--- src/rtl/mem_ctrl_pkg.sv ---
// Shared definitions for the memory controller and its requesters:
// access-type encodings, IO region selector and byte-count mapping.
package mem_ctrl_pkg;

    localparam logic [3:0] LS_LB  = 4'b0000;
    localparam logic [3:0] LS_LH  = 4'b0001;
    localparam logic [3:0] LS_LW  = 4'b0010;
    localparam logic [3:0] LS_LBU = 4'b0100;
    localparam logic [3:0] LS_LHU = 4'b0101;
    localparam logic [3:0] LS_SB  = 4'b1000;
    localparam logic [3:0] LS_SH  = 4'b1001;
    localparam logic [3:0] LS_SW  = 4'b1010;

    // addr[17:16] value that selects the memory-mapped IO region
    localparam logic [1:0] IO_REGION_HI = 2'b11;

    typedef enum logic [1:0] {
        StIdle,
        StLoad,
        StStore,
        StFetch
    } state_e;

    // Size field of the access type to number of byte cycles
    function automatic logic [2:0] byte_count(input logic [1:0] size);
        logic [2:0] n;
        unique case (size)
            2'b00:   n = 3'd1;
            2'b01:   n = 3'd2;
            default: n = 3'd4;
        endcase
        return n;
    endfunction

    function automatic logic is_store(input logic [3:0] ls_type);
        return ls_type[3];
    endfunction

endpackage

--- src/rtl/mem_ctrl_if.sv ---
// Request, completion and RAM-port signals of the memory controller.
// master: LSB, fetch unit and RAM side; slave: the controller.
interface mem_ctrl_if #(
    parameter int unsigned ADDR_W = 32
);
    // LSB port
    logic              ls_enable;
    logic [ADDR_W-1:0] addr;
    logic [31:0]       store_val;
    logic [3:0]        lsb_type;
    logic              ls_finished;
    logic [31:0]       load_val;

    // Instruction fetch port
    logic              if_enable;
    logic [ADDR_W-1:0] if_addr;
    logic              if_done;
    logic [31:0]       if_data;

    // RAM port
    logic [7:0]        mem_din;
    logic [7:0]        mem_dout;
    logic [ADDR_W-1:0] mem_a;
    logic              mem_wr;
    logic              io_buffer_full;

    modport master (
        output ls_enable, addr, store_val, lsb_type,
        output if_enable, if_addr,
        output mem_din, io_buffer_full,
        input  ls_finished, load_val, if_done, if_data,
        input  mem_dout, mem_a, mem_wr
    );

    modport slave (
        input  ls_enable, addr, store_val, lsb_type,
        input  if_enable, if_addr,
        input  mem_din, io_buffer_full,
        output ls_finished, load_val, if_done, if_data,
        output mem_dout, mem_a, mem_wr
    );

endinterface

--- src/rtl/mem_ctrl.sv ---
// Memory controller: arbitrates LSB and fetch requests onto the byte-wide RAM port,
// serialising each access into byte cycles and returning a one-cycle completion pulse.
module mem_ctrl
    import mem_ctrl_pkg::*;
#(
    parameter int unsigned ADDR_W = 32,
    parameter logic [1:0]  IO_HI  = IO_REGION_HI
) (
    input  logic      clk_in,
    input  logic      rst_in,
    input  logic      rdy_in,
    input  logic      clear,
    mem_ctrl_if.slave bus
);

    state_e            r_state;
    logic [ADDR_W-1:0] r_base;
    logic [ADDR_W-1:0] r_mem_a;
    logic [3:0]        r_type;
    logic [31:0]       r_store_val;
    logic [31:0]       r_data;
    logic [31:0]       r_load_val;
    logic [31:0]       r_if_data;
    logic [2:0]        r_cnt;
    logic [2:0]        r_len;
    logic [7:0]        r_mem_dout;
    logic              r_mem_wr;
    logic              r_ls_finished;
    logic              r_if_done;
    logic              r_flush;

    logic              w_req_io_full;
    logic              w_store_stall;
    logic [1:0]        w_cap_idx;
    logic [7:0]        w_store_byte;
    logic [ADDR_W-1:0] w_next_addr;

    assign w_req_io_full = (bus.addr[17:16] == IO_HI) && bus.io_buffer_full;
    assign w_store_stall = (r_base[17:16] == IO_HI) && bus.io_buffer_full;
    // r_cnt counts edges since accept, so the byte arriving now is index r_cnt-1
    assign w_cap_idx     = r_cnt[1:0] - 2'd1;
    assign w_store_byte  = r_store_val[{r_cnt[1:0], 3'b000} +: 8];
    assign w_next_addr   = r_base + ADDR_W'(r_cnt);

    function automatic logic [31:0] extend_load(input logic [31:0] raw, input logic [3:0] t);
        logic [31:0] v;
        unique case (t)
            LS_LB:   v = {{24{raw[7]}}, raw[7:0]};
            LS_LH:   v = {{16{raw[15]}}, raw[15:0]};
            LS_LBU:  v = {24'b0, raw[7:0]};
            LS_LHU:  v = {16'b0, raw[15:0]};
            default: v = raw;
        endcase
        return v;
    endfunction

    always_ff @(posedge clk_in or posedge rst_in) begin
        if (rst_in) begin
            r_state       <= StIdle;
            r_base        <= '0;
            r_mem_a       <= '0;
            r_type        <= '0;
            r_store_val   <= '0;
            r_data        <= '0;
            r_load_val    <= '0;
            r_if_data     <= '0;
            r_cnt         <= '0;
            r_len         <= '0;
            r_mem_dout    <= '0;
            r_mem_wr      <= 1'b0;
            r_ls_finished <= 1'b0;
            r_if_done     <= 1'b0;
            r_flush       <= 1'b0;
        end else if (rdy_in) begin
            r_ls_finished <= 1'b0;
            r_if_done     <= 1'b0;
            unique case (r_state)
                StIdle: begin
                    if (!clear) begin
                        if (bus.ls_enable) begin
                            r_base      <= bus.addr;
                            r_type      <= bus.lsb_type;
                            r_store_val <= bus.store_val;
                            r_len       <= byte_count(bus.lsb_type[1:0]);
                            r_data      <= '0;
                            r_mem_a     <= bus.addr;
                            if (is_store(bus.lsb_type)) begin
                                r_state <= StStore;
                                if (w_req_io_full) begin
                                    r_mem_wr <= 1'b0;
                                    r_cnt    <= 3'd0;
                                end else begin
                                    r_mem_wr   <= 1'b1;
                                    r_mem_dout <= bus.store_val[7:0];
                                    r_cnt      <= 3'd1;
                                end
                            end else begin
                                r_state <= StLoad;
                                r_cnt   <= 3'd1;
                            end
                        end else if (bus.if_enable) begin
                            r_base  <= bus.if_addr;
                            r_len   <= 3'd4;
                            r_data  <= '0;
                            r_mem_a <= bus.if_addr;
                            r_cnt   <= 3'd1;
                            r_state <= StFetch;
                        end
                    end
                end

                StLoad, StFetch: begin
                    if (clear) begin
                        r_state <= StIdle;
                        r_mem_a <= '0;
                    end else if (r_cnt == r_len + 3'd1) begin
                        r_state <= StIdle;
                        if (r_state == StFetch) begin
                            r_if_done <= 1'b1;
                            r_if_data <= r_data;
                        end else begin
                            r_ls_finished <= 1'b1;
                            r_load_val    <= extend_load(r_data, r_type);
                        end
                    end else begin
                        r_data[{w_cap_idx, 3'b000} +: 8] <= bus.mem_din;
                        r_cnt   <= r_cnt + 3'd1;
                        r_mem_a <= (r_cnt == r_len) ? '0 : w_next_addr;
                    end
                end

                StStore: begin
                    // A committed store always drains; clear only hides its completion
                    if (clear) begin
                        r_flush <= 1'b1;
                    end
                    if (r_cnt == r_len) begin
                        r_mem_wr      <= 1'b0;
                        r_mem_a       <= '0;
                        r_ls_finished <= !(clear || r_flush);
                        r_flush       <= 1'b0;
                        r_state       <= StIdle;
                    end else if (w_store_stall) begin
                        r_mem_wr <= 1'b0;
                    end else begin
                        r_mem_wr   <= 1'b1;
                        r_mem_a    <= w_next_addr;
                        r_mem_dout <= w_store_byte;
                        r_cnt      <= r_cnt + 3'd1;
                    end
                end

                default: r_state <= StIdle;
            endcase
        end
    end

    assign bus.mem_a       = r_mem_a;
    assign bus.mem_dout    = r_mem_dout;
    assign bus.mem_wr      = r_mem_wr;
    assign bus.ls_finished = r_ls_finished;
    assign bus.load_val    = r_load_val;
    assign bus.if_done     = r_if_done;
    assign bus.if_data     = r_if_data;

endmodule

--- src/flat_wrapper.sv ---
// flat-port wrapper written by rule: the top's interface ports become plain ports
module mem_ctrl_flat import mem_ctrl_pkg::*;
#(
    parameter int unsigned ADDR_W = 32,
    parameter logic [1:0]  IO_HI  = IO_REGION_HI
)
  (clk_in, rst_in, rdy_in, clear, bus_ls_enable, bus_addr, bus_store_val, bus_lsb_type, bus_if_enable, bus_if_addr, bus_mem_din, bus_io_buffer_full, bus_ls_finished, bus_load_val, bus_if_done, bus_if_data, bus_mem_dout, bus_mem_a, bus_mem_wr);
  mem_ctrl_if #(.ADDR_W(ADDR_W)) bus_i ();
  input  logic clk_in;
  input  logic rst_in;
  input  logic rdy_in;
  input  logic clear;
  input wire logic [$bits(bus_i.ls_enable)-1:0] bus_ls_enable;
  input wire logic [$bits(bus_i.addr)-1:0] bus_addr;
  input wire logic [$bits(bus_i.store_val)-1:0] bus_store_val;
  input wire logic [$bits(bus_i.lsb_type)-1:0] bus_lsb_type;
  input wire logic [$bits(bus_i.if_enable)-1:0] bus_if_enable;
  input wire logic [$bits(bus_i.if_addr)-1:0] bus_if_addr;
  input wire logic [$bits(bus_i.mem_din)-1:0] bus_mem_din;
  input wire logic [$bits(bus_i.io_buffer_full)-1:0] bus_io_buffer_full;
  output wire logic [$bits(bus_i.ls_finished)-1:0] bus_ls_finished;
  output wire logic [$bits(bus_i.load_val)-1:0] bus_load_val;
  output wire logic [$bits(bus_i.if_done)-1:0] bus_if_done;
  output wire logic [$bits(bus_i.if_data)-1:0] bus_if_data;
  output wire logic [$bits(bus_i.mem_dout)-1:0] bus_mem_dout;
  output wire logic [$bits(bus_i.mem_a)-1:0] bus_mem_a;
  output wire logic [$bits(bus_i.mem_wr)-1:0] bus_mem_wr;
  assign bus_i.ls_enable = bus_ls_enable;
  assign bus_i.addr = bus_addr;
  assign bus_i.store_val = bus_store_val;
  assign bus_i.lsb_type = bus_lsb_type;
  assign bus_i.if_enable = bus_if_enable;
  assign bus_i.if_addr = bus_if_addr;
  assign bus_i.mem_din = bus_mem_din;
  assign bus_i.io_buffer_full = bus_io_buffer_full;
  assign bus_ls_finished = bus_i.ls_finished;
  assign bus_load_val = bus_i.load_val;
  assign bus_if_done = bus_i.if_done;
  assign bus_if_data = bus_i.if_data;
  assign bus_mem_dout = bus_i.mem_dout;
  assign bus_mem_a = bus_i.mem_a;
  assign bus_mem_wr = bus_i.mem_wr;
  mem_ctrl #(.ADDR_W(ADDR_W), .IO_HI(IO_HI)) u_core (.clk_in(clk_in), .rst_in(rst_in), .rdy_in(rdy_in), .clear(clear), .bus(bus_i));
endmodule
--- config.mk ---
export PLATFORM = asap7
export DESIGN_NAME = mem_ctrl_flat
export DESIGN_NICKNAME = d
export VERILOG_FILES = /design/src/rtl/mem_ctrl_pkg.sv /design/src/rtl/mem_ctrl_if.sv /design/src/rtl/mem_ctrl.sv /design/src/flat_wrapper.sv
export SDC_FILE = /design/constraint.sdc
export NUM_CORES = 1
export LEC_CHECK = 0
export ABC_CLOCK_PERIOD_IN_PS = 830
export CAP_MARGIN = 10
export CORE_UTILIZATION = 40
export CORNER = TC
export CTS_BUF_LIST = BUFx2_ASAP7_75t_R
export DETAILED_ROUTE_END_ITERATION = 8
export DONT_BUFFER_PORTS = 1
export PLACE_DENSITY_LB_ADDON = 0.2
export SYNTH_ARGS = -nofsm -noshare
export SYNTH_HDL_FRONTEND = slang
export SYNTH_SLANG_ARGS = --single-unit
export TNS_END_PERCENT = 30
--- constraint.sdc ---
# times in ps, capacitances in fF
create_clock -name clk_in -period 830 [get_ports clk_in]
set_input_delay 166 -clock clk_in [delete_from_list [all_inputs] [get_ports clk_in]]
set_output_delay 166 -clock clk_in [all_outputs]
set_load 0.5 [all_outputs]
After elaboration in Yosys (flattened, before gate mapping)

Cells that the tools add are included.

Register bits after elaboration: 216
Output and inout bits: 107
Input bits: 115

Multiplexer cells: 63
Shift operators: 3
Reduce and logical (&&, ||, !) cells: 23
$add $sub $neg: 5
Bitwise gates (word level): 2
Equality and inequality tests: 24

Operators with widths:

| operator                 | count |
|---|---|
| $mux W32                 | 13 |
| $pmux W32 S4             | 1 |
| $pmux W32 S3             | 1 |
| $pmux W32 S2             | 1 |
| $mux W8                  | 6 |
| $add A32 B3 Y32          | 1 |
| $bwmux W32               | 1 |
| $shift A8 B7 Y32 const A | 1 |
| $shiftx A32 B6 Y8        | 1 |
| $shiftx A8 B7 Y32        | 1 |
| $mux W3                  | 9 |
| $reduce_and A5 Y1        | 5 |
| $mux W1                  | 18 |
| $ne A2 B2 Y1 const B     | 8 |
| $pmux W8 S2              | 1 |
| $mux W2                  | 7 |
| $ne A3 B3 Y1 const B     | 3 |
| $pmux W3 S3              | 1 |
| $eq A2 B2 Y1 const B     | 4 |
| $eq A4 B3 Y1 const B     | 2 |
| $reduce_and A4 Y1        | 2 |
| $reduce_and A8 Y1        | 1 |
| $reduce_bool A2 Y1       | 4 |
| $neg A5 Y7               | 1 |
| other kinds (20)         | 27 |

Depth between registers and ports, before layout

Gate-level depths: netlist of the first run.

Word-level depth: 7
Gate-level depth with buffers: 10

Worst setup path before layout of the first run

OpenSTA, ideal clock, no wires.

Path kind: reg2reg
Start point: register u_core.r_cnt[0]
End point: register u_core.r_mem_a[22] (netlist: u_core.bus.mem_a[22])
Cell stages (with the launch flop): 11
Library setup time: 18.8 ps
Clock period less this slack: 408.0 ps
Path slack: 422.0 ps
Arrival time: 389.2 ps
Path through: DFFASRHQNx1 BUFx3 BUFx2 NOR2x1 FAx1 MAJx2 OR4x1 OR4x1 XOR2x2 AO221x1 OA21x2

Word-level cells in the longest chain between the ends: 5
Elaborated cells on any way between the ends: 12
Classes of those cells: add/sub (1); eq/ne (4); mux (6); reduce/logical (1)

Ends and longest elaborated chain:

| element                                         | RTL line                                         | source |
|---|---|---|
| start: declaration                              | mem_ctrl.sv:24                                   | `logic [2:0] r_cnt;` |
| start signal: assignment                        | mem_ctrl.sv:127                                  | `r_cnt <= r_cnt + 3'd1;` |
| start signal: assignment                        | mem_ctrl.sv:149                                  | `r_cnt <= r_cnt + 3'd1;` |
| $add A32 B3 Y32 or $eq A3 B3 Y1 (tied branches) | mem_ctrl.sv:43, mem_ctrl.sv:128, mem_ctrl.sv:137 |  |
| $mux W32                                        | mem_ctrl.sv:128                                  | `r_mem_a <= (r_cnt == r_len) ? '0 : w_next_addr;` |
| $mux W32                                        | mem_ctrl.sv:116                                  | `end else if (r_cnt == r_len + 3'd1) begin` |
| $mux W32                                        | mem_ctrl.sv:113                                  | `if (clear) begin` |
| $pmux W32 S3                                    | mem_ctrl.sv:77                                   | `unique case (r_state)` |
| end signal: assignment                          | mem_ctrl.sv:86                                   | `r_mem_a <= bus.addr;` |
| end signal: assignment                          | mem_ctrl.sv:128                                  |  |
| end signal: assignment                          | mem_ctrl.sv:147                                  | `r_mem_a <= w_next_addr;` |
| end: declaration                                | mem_ctrl.sv:18                                   | `logic [ADDR_W-1:0] r_mem_a;` |

Parallel ways exist; a longest one is shown, timed or not. The select of a mux whose other input is x is not followed.
A chain may end at the register's enable or synchronous reset.

Worst setup path after layout of the first run

Start point: register u_core.r_cnt[0]
End point: register u_core.r_if_data[27] (netlist: u_core.bus.if_data[27])

Word-level cells in the longest chain between the ends: 2

Ends and longest elaborated chain:

| element                     | RTL line        | source |
|---|---|---|
| $eq A3 B3 Y1                | mem_ctrl.sv:116 |  |
| $reduce_and A5 Y1 (no line) | -               |  |
| end signal: assignment      | mem_ctrl.sv:120 | `r_if_data <= r_data;` |
| end: declaration            | mem_ctrl.sv:23  | `logic [31:0] r_if_data;` |

Every way passes these cells.

==> results of run 1 <==
[flip-flops by register name, summed over array words and instances (netlist names), 2 cells and up]
register	cells
u_core.bus.if_data	32
u_core.bus.load_val	32
u_core.bus.mem_a	32
u_core.r_base	32
u_core.r_data	32
u_core.r_store_val	32
u_core.bus.mem_dout	8
u_core.r_type	4
u_core.r_cnt	3
u_core.r_len	3
u_core.r_state	2
[synthesized netlist by cell type, types with 2 or more instances]
cell,count
AO211x2,3
XNOR2x2,4
DFFASRHQNx1,216
AOI211x1,3
INVx1,171
AOI21x1,29
OR3x2,2
AO21x1,57
OA211x2,48
AND2x2,50
AO31x2,3
AND3x1,18
NOR2x1,14
XOR2x2,23
OAI21x1,7
BUFx2,56
OR5x1,3
NAND2x1,139
AO221x1,26
OA22x2,2
OR2x2,15
AO32x1,18
OR4x1,17
BUFx6f,2
OA21x2,151
AO22x1,16
AND4x1,8
OR3x1,31
BUFx3,9
[layout make-up]
class	instances	area (um2)	share of cell area
sequential	216	81.9	0.452
multi-input combinational	694	72.4	0.400
tie	216	9.45	0.0522
inverter	171	7.52	0.0416
tap	150	4.37	0.0242
clock buffer	57	4.16	0.0230
timing repair buffer	9	0.846	0.00467
clock inverter	7	0.423	0.00234
[critical path, delay by kind of cell, from the launching register on]
| family | cells | cell delay, ps |
|---|---|---|
| AND/OR/NAND/NOR | 3 | 119 |
| buffers and inverters | 2 | 163 |
| AO/OA/AOI/OAI | 1 | 50 |
| flip-flops | 1 | 128 |
[power breakdown]
part	leakage, nW	switching [W]	internal (W)
clock	4.27	0.000113	0.0000696
sequential	38.1	0.000124	0.000520
combinational	69.4	0.000293	0.000310
[logic make-up after synthesis]
kind of cell / count (synthesis) / synth area share
other: 1 / 0.000262
xor gates and xnor gates: 27 / 0.0259
adders and majority gates: 2 / 0.00201
buffers and inverters: 238 / 0.0757
and+or+nand+nor: 298 / 0.159
AOI/OAI and AO/OA: 367 / 0.246
DFF: 216 / 0.490
[worst paths after layout]
kind | startpoint | end | slack [ps] | cells after the start
worst max register to register | u_core.r_cnt[0]$_DFFE_PP0P_ | u_core.bus.if_data[27]$_DFFE_PP0P_ | 309 | 6
worst min-delay path | rst_in | u_core.bus.load_val[1]$_DFFE_PP0P_ | 54 | 1
worst min register to register | u_core.bus.load_val[14]$_DFFE_PP0P_ | u_core.bus.load_val[14]$_DFFE_PP0P_ | 56 | 1
min in group clk_in | u_core.bus.load_val[14]$_DFFE_PP0P_ | u_core.bus.load_val[14]$_DFFE_PP0P_ | 56 | 1
worst max-delay path | u_core.r_cnt[0]$_DFFE_PP0P_ | u_core.bus.if_data[27]$_DFFE_PP0P_ | 309 | 6
max in group asynchronous | rst_in | u_core.r_cnt[2]$_DFFE_PP0P_ | 605 | 2
[per-stage QoR]
stage / area (um2) / hold slack, ps / setup WS (ps) / total power, W
2_1_floorplan: 176 / 55.2 / 70.7 / 0.00119
3_3_place_gp: 176 / 57.8 / 299 / 0.00125
3_5_place_dp: 176 / 58.1 / 293 / 0.00126
4_1_cts: 181 / 51.6 / 308 / 0.00144
5_1_grt: 181 / 38.4 / 288 / 0.00150
6_report: 181 / 54.1 / 309 / 0.00143
[per-layer routing]
| layer | global-route usage | vias to the layer above | wire length, um |
|---|---|---|---|
| M6 | 0 | 0 | 0 |
| M7 | 0 | - | 0 |
| M1 | - | 4057 | - |
| M2 | 0.213 | 6412 | 1480 |
| M4 | 0.0431 | 183 | 454 |
| M3 | 0.177 | 695 | 1810 |
| M5 | 0.0357 | 0 | 244 |
==> results.toml, run 1 <==
[run_status]
status = "finished, final reports clean"

[clocking]
cts.sinks = 216
ctsRootBufferMaster = "BUFx2"
cts.htree.levels = 2
cts_tree = "done"
clk_pin_slew_worst_paths_ps = 25
clk_latency_ps = 102
cts_buffer_depth = 3
cts_resized = 0
cts_buffers = 41
cts_hold_buf = 0
cts_setup_buffers = 0

[floorplan]
fp.dieW_um = 22.4
io_pins = 222
design.die.area_um2 = 503
rows = 75
initial_core_util = 0.405
core_area_um2 = 412
die_y_um = 22.4

[sta]
clock.fmax_mhz = 1920
finalSetupTns_ps = 0
report.final.slew_viol_count = 0
hold_viol_final = 0
relSlewSlack = 0.253
fin_crit_ps = 521
finalClockSkew_ps = 12.7
grt_setup_unrepaired = "false"
min_period_over_period = 0.628
setup_viol = 0
worst_pin_slew_ps = 239

[synthesis]
synth_area_um2 = 167
synth_cell_types = 37
async_reset_ff_frac = 1.00
synth_cells = 1149
yosys_warnings = 1
synth-seq-cells = 216
synthesis.area_per_instance_um2 = 0.145
synth_top_flop_cell = "DFFASRHQNx1"
synth.area.top_cells = "DFFASRHQNx1 (49%), OA21x2 (9.2%), NAND2x1 (7.3%)"
synth_area_leader_cell = "DFFASRHQNx1"
synth-seq-area-share = 0.490
yosysTopAreaCellShare = 0.490

[worst_setup_path]
cp.required_ps = 907
path_cells = "INVx1 -> AND4x1 -> OR3x2 -> AND4x1 -> BUFx3 -> OA21x2"
cp-end-kind = "register"
slowest_delay_ps = 128
worst_setup_path_start_kind = "register"
crit_top_cell = "AND4x1"
crit_type = "register to register"
critPathSlowestCell = "DFFASRHQNx1"
cp_data_arrival_time_ps = 597
cp_max_fo = 65

[global_routing]
grt_pass1_wl_um = 6000
grt_max_degree = 120
grt_pass1_vias = 10200
overflow = 0
grt_usage = 0.0945

[layout]
drive_above_1_share = 0.276
final_cell_mix = "DFFASRHQNx1 (216), TIEHIx1 (216), INVx1 (170)"
num_antenna_cells = 0
syn2layout_area_growth_pct = 8.44
num-fill-cells = 2200
fin_nets = 1465
instances_no_fill = 1520
final_util = 0.439

[min_path]
hold_class = "input pin to asynchronous set/reset pin"

[power]
vdd_drop_max_mv = 2.10
powerDensity_nw_per_um2 = 7890
p_leak_nw = 112

[routing]
vias_per_cell = 7.47
dr.pass1.iters = 4
drt_iter0_drc = 361
vias = 11300
antenna_left = 0
drt_wl_total_um = 3980
routedWlPerCell_um = 2.62
drc = 0

[placement]
place_inst = 1456
io_buffer_count = 0
gp_congestion = 0.548
hpwl_um = 2820

[job]
maxCapViolations = 0
No activity file was read; power rests on OpenSTA's default activity.
==> run 2, diff against run 1 <==
ABC_CLOCK_PERIOD_IN_PS = 418   (was 830)
clock period = 418 ps   (was 830 ps; I/O delays follow)
==> results.toml, run 2 (synthesis results as in run 1) <==
[layout]
final_cell_area_um2 = 192
final_cell_mix = "DFFASRHQNx1 (216), TIEHIx1 (216), BUFx2 (180)"
num-fill-cells = 2136
num_antenna_cells = 0
drive_above_1_share = 0.345
instances_no_fill = 1662
fin_nets = 1608
syn2layout_area_growth_pct = 15.1

[floorplan]
rows = 75
io_pins = 222
die_y_um = 22.4
core_area_um2 = 412
design.die.area_um2 = 503
fp.dieW_um = 22.4
initial_core_util = 0.405

[global_routing]
grt_usage = 0.0960
grt_pass1_wl_um = 6110
grt_max_degree = 71
overflow = 0
grt_pass1_vias = 10800

[power]
pwr-share-seq = 0.434
p_int_w = 0.00185
switching_share = 0.368
combPwrFrac = 0.445
powerDensity_nw_per_um2 = 15200
p_leak_nw = 124
vdd_drop_max_mv = 3.76
switchingPower_w = 0.00108
p_clk_frac = 0.121

[worst_setup_path]
critPathSlowestCell = "DFFASRHQNx1"
crit_family = "compound AO/OA/AOI/OAI gates"
cp.required_ps = 490
crit_cells = 8
cp_max_fo = 41
cp-end-kind = "register"
worst_setup_path_start_kind = "register"
crit_buf_inv = 2
crit_type = "register to register"
reg2reg_depth = 8
path_cells = "BUFx3 -> NOR2x2 -> AO31x2 -> OR3x2 -> AND4x1 -> BUFx4 -> OA211x2 -> AOI21x1"
cp_data_arrival_time_ps = 471
slowest_delay_ps = 73

[routing]
drt_wl_total_um = 4080
routedWlPerCell_um = 2.46
m3_length_um = 1940
vias_per_cell = 7.25
wl_m4_um = 412
vias = 12000
antenna_left = 0
dr.pass1.iters = 4
wl_m2_um = 1530
drt_iter0_drc = 329
drc = 0

[placement]
gp_congestion = 0.564
hpwl_um = 2880
place_inst = 1474
io_buffer_count = 0
postPlaceCellArea_um2 = 179

[clocking]
clk_latency_ps = 99
cts.sinks = 216
clk_pin_slew_worst_paths_ps = 26
cts_tree = "done"
cts_buffers = 40
cts.htree.levels = 2
cts_buffer_depth = 3
ctsRootBufferMaster = "BUFx2"
cts_setup_buffers = 0

[sta]
min_period_over_period = 0.954
relSlewSlack = 0.355
finalClockSkew_ps = 10.9
fin_crit_ps = 399
setup_viol = 0
worst_pin_slew_ps = 206
finalSetupTns_ps = 0
report.final.slew_viol_count = 0
clock.fmax_mhz = 2510
hold_viol_final = 0
grt_setup_unrepaired = "false"

[min_path]
hold_path_depth = 3
hold_class = "input pin to register"

[job]
maxCapViolations = 0

[run_status]
status = "finished, final reports clean"
-- run 2: cell types whose count changed in the layout (fill, tap and decap cells not counted), moves of 2 or more --
cell | before | now
INVx2 | 6 | 8
BUFx2 | 57 | 180
BUFx6f | 1 | 3
BUFx3 | 8 | 20
BUFx10 | 0 | 3
-- run 2: layout make-up --
type	instances	area (um2)	share of cell area
timing repair buffer	153	12.1	0.0629
clock inverter	8	0.467	0.00243
sequential	216	81.9	0.426
multi-input combinational	694	72.4	0.377
tie	216	9.45	0.0492
inverter	171	7.55	0.0393
clock buffer	54	3.94	0.0205
tap	150	4.37	0.0228
-- run 2: worst paths after layout --
path	to	slack, ps	from
worst max-delay path	u_core.bus.load_val[8]$_DFFE_PP0P_	19	u_core.r_cnt[0]$_DFFE_PP0P_
worst min register to register	u_core.bus.load_val[16]$_DFFE_PP0P_	56	u_core.bus.load_val[16]$_DFFE_PP0P_
max in group asynchronous	u_core.r_data[28]$_DFFE_PP0P_	283	rst_in
min in group asynchronous	u_core.bus.mem_dout[6]$_DFFE_PP0P_	26	rst_in
worst max register to register	u_core.bus.load_val[8]$_DFFE_PP0P_	19	u_core.r_cnt[0]$_DFFE_PP0P_
worst min-delay path	u_core.r_len[2]$_DFFE_PP0P_	14	bus_lsb_type[1]
-- run 2: power by group through the flow --
stage | sequential, W | combinational (W) | clock, W
after floorplan | 0.00124 | 0.00111 | 0
after global placement | 0.00129 | 0.00123 | 0
after detailed placement | 0.00129 | 0.00124 | 0
after CTS | 0.00127 | 0.00130 | 0.000361
after global routing | 0.00129 | 0.00138 | 0.000386
final | 0.00127 | 0.00130 | 0.000354
-- run 2: repair_timing --
| action | CTS | global route |
|---|---|---|
| hold buffers | 82 | 44 |
| endpoints found under the setup margin | 0 | 24 |
| endpoints found under the hold margin | 139 | 57 |
| gates resized for setup | 0 | 2 |
-- run 2: metal layers --
layer | vias up | track usage
M4 | 185 | 0.0366
M5 | 2 | 0.0318
M7 | - | 0
M1 | 4342 | -
M3 | 748 | 0.186
M6 | 0 | 0
M2 | 6771 | 0.220
-- run 2: metrics by stage --
step	hold slack (ps)	power [W]	setup WS, ps	util
after floorplan	55.2	0.00235	10.0	-
after global placement	58.4	0.00252	21.0	0.433
after detailed placement	57.9	0.00253	13.1	0.433
after CTS	0.0177	0.00293	7.47	0.458
after global routing	0.345	0.00306	9.46	0.466
final	13.9	0.00292	19.1	0.466
-- run 2: tightest hold or removal path, cell delays in order --
cell and delay [ps]:
BUFx2 16, NOR2x1 18, AOI21x1 11
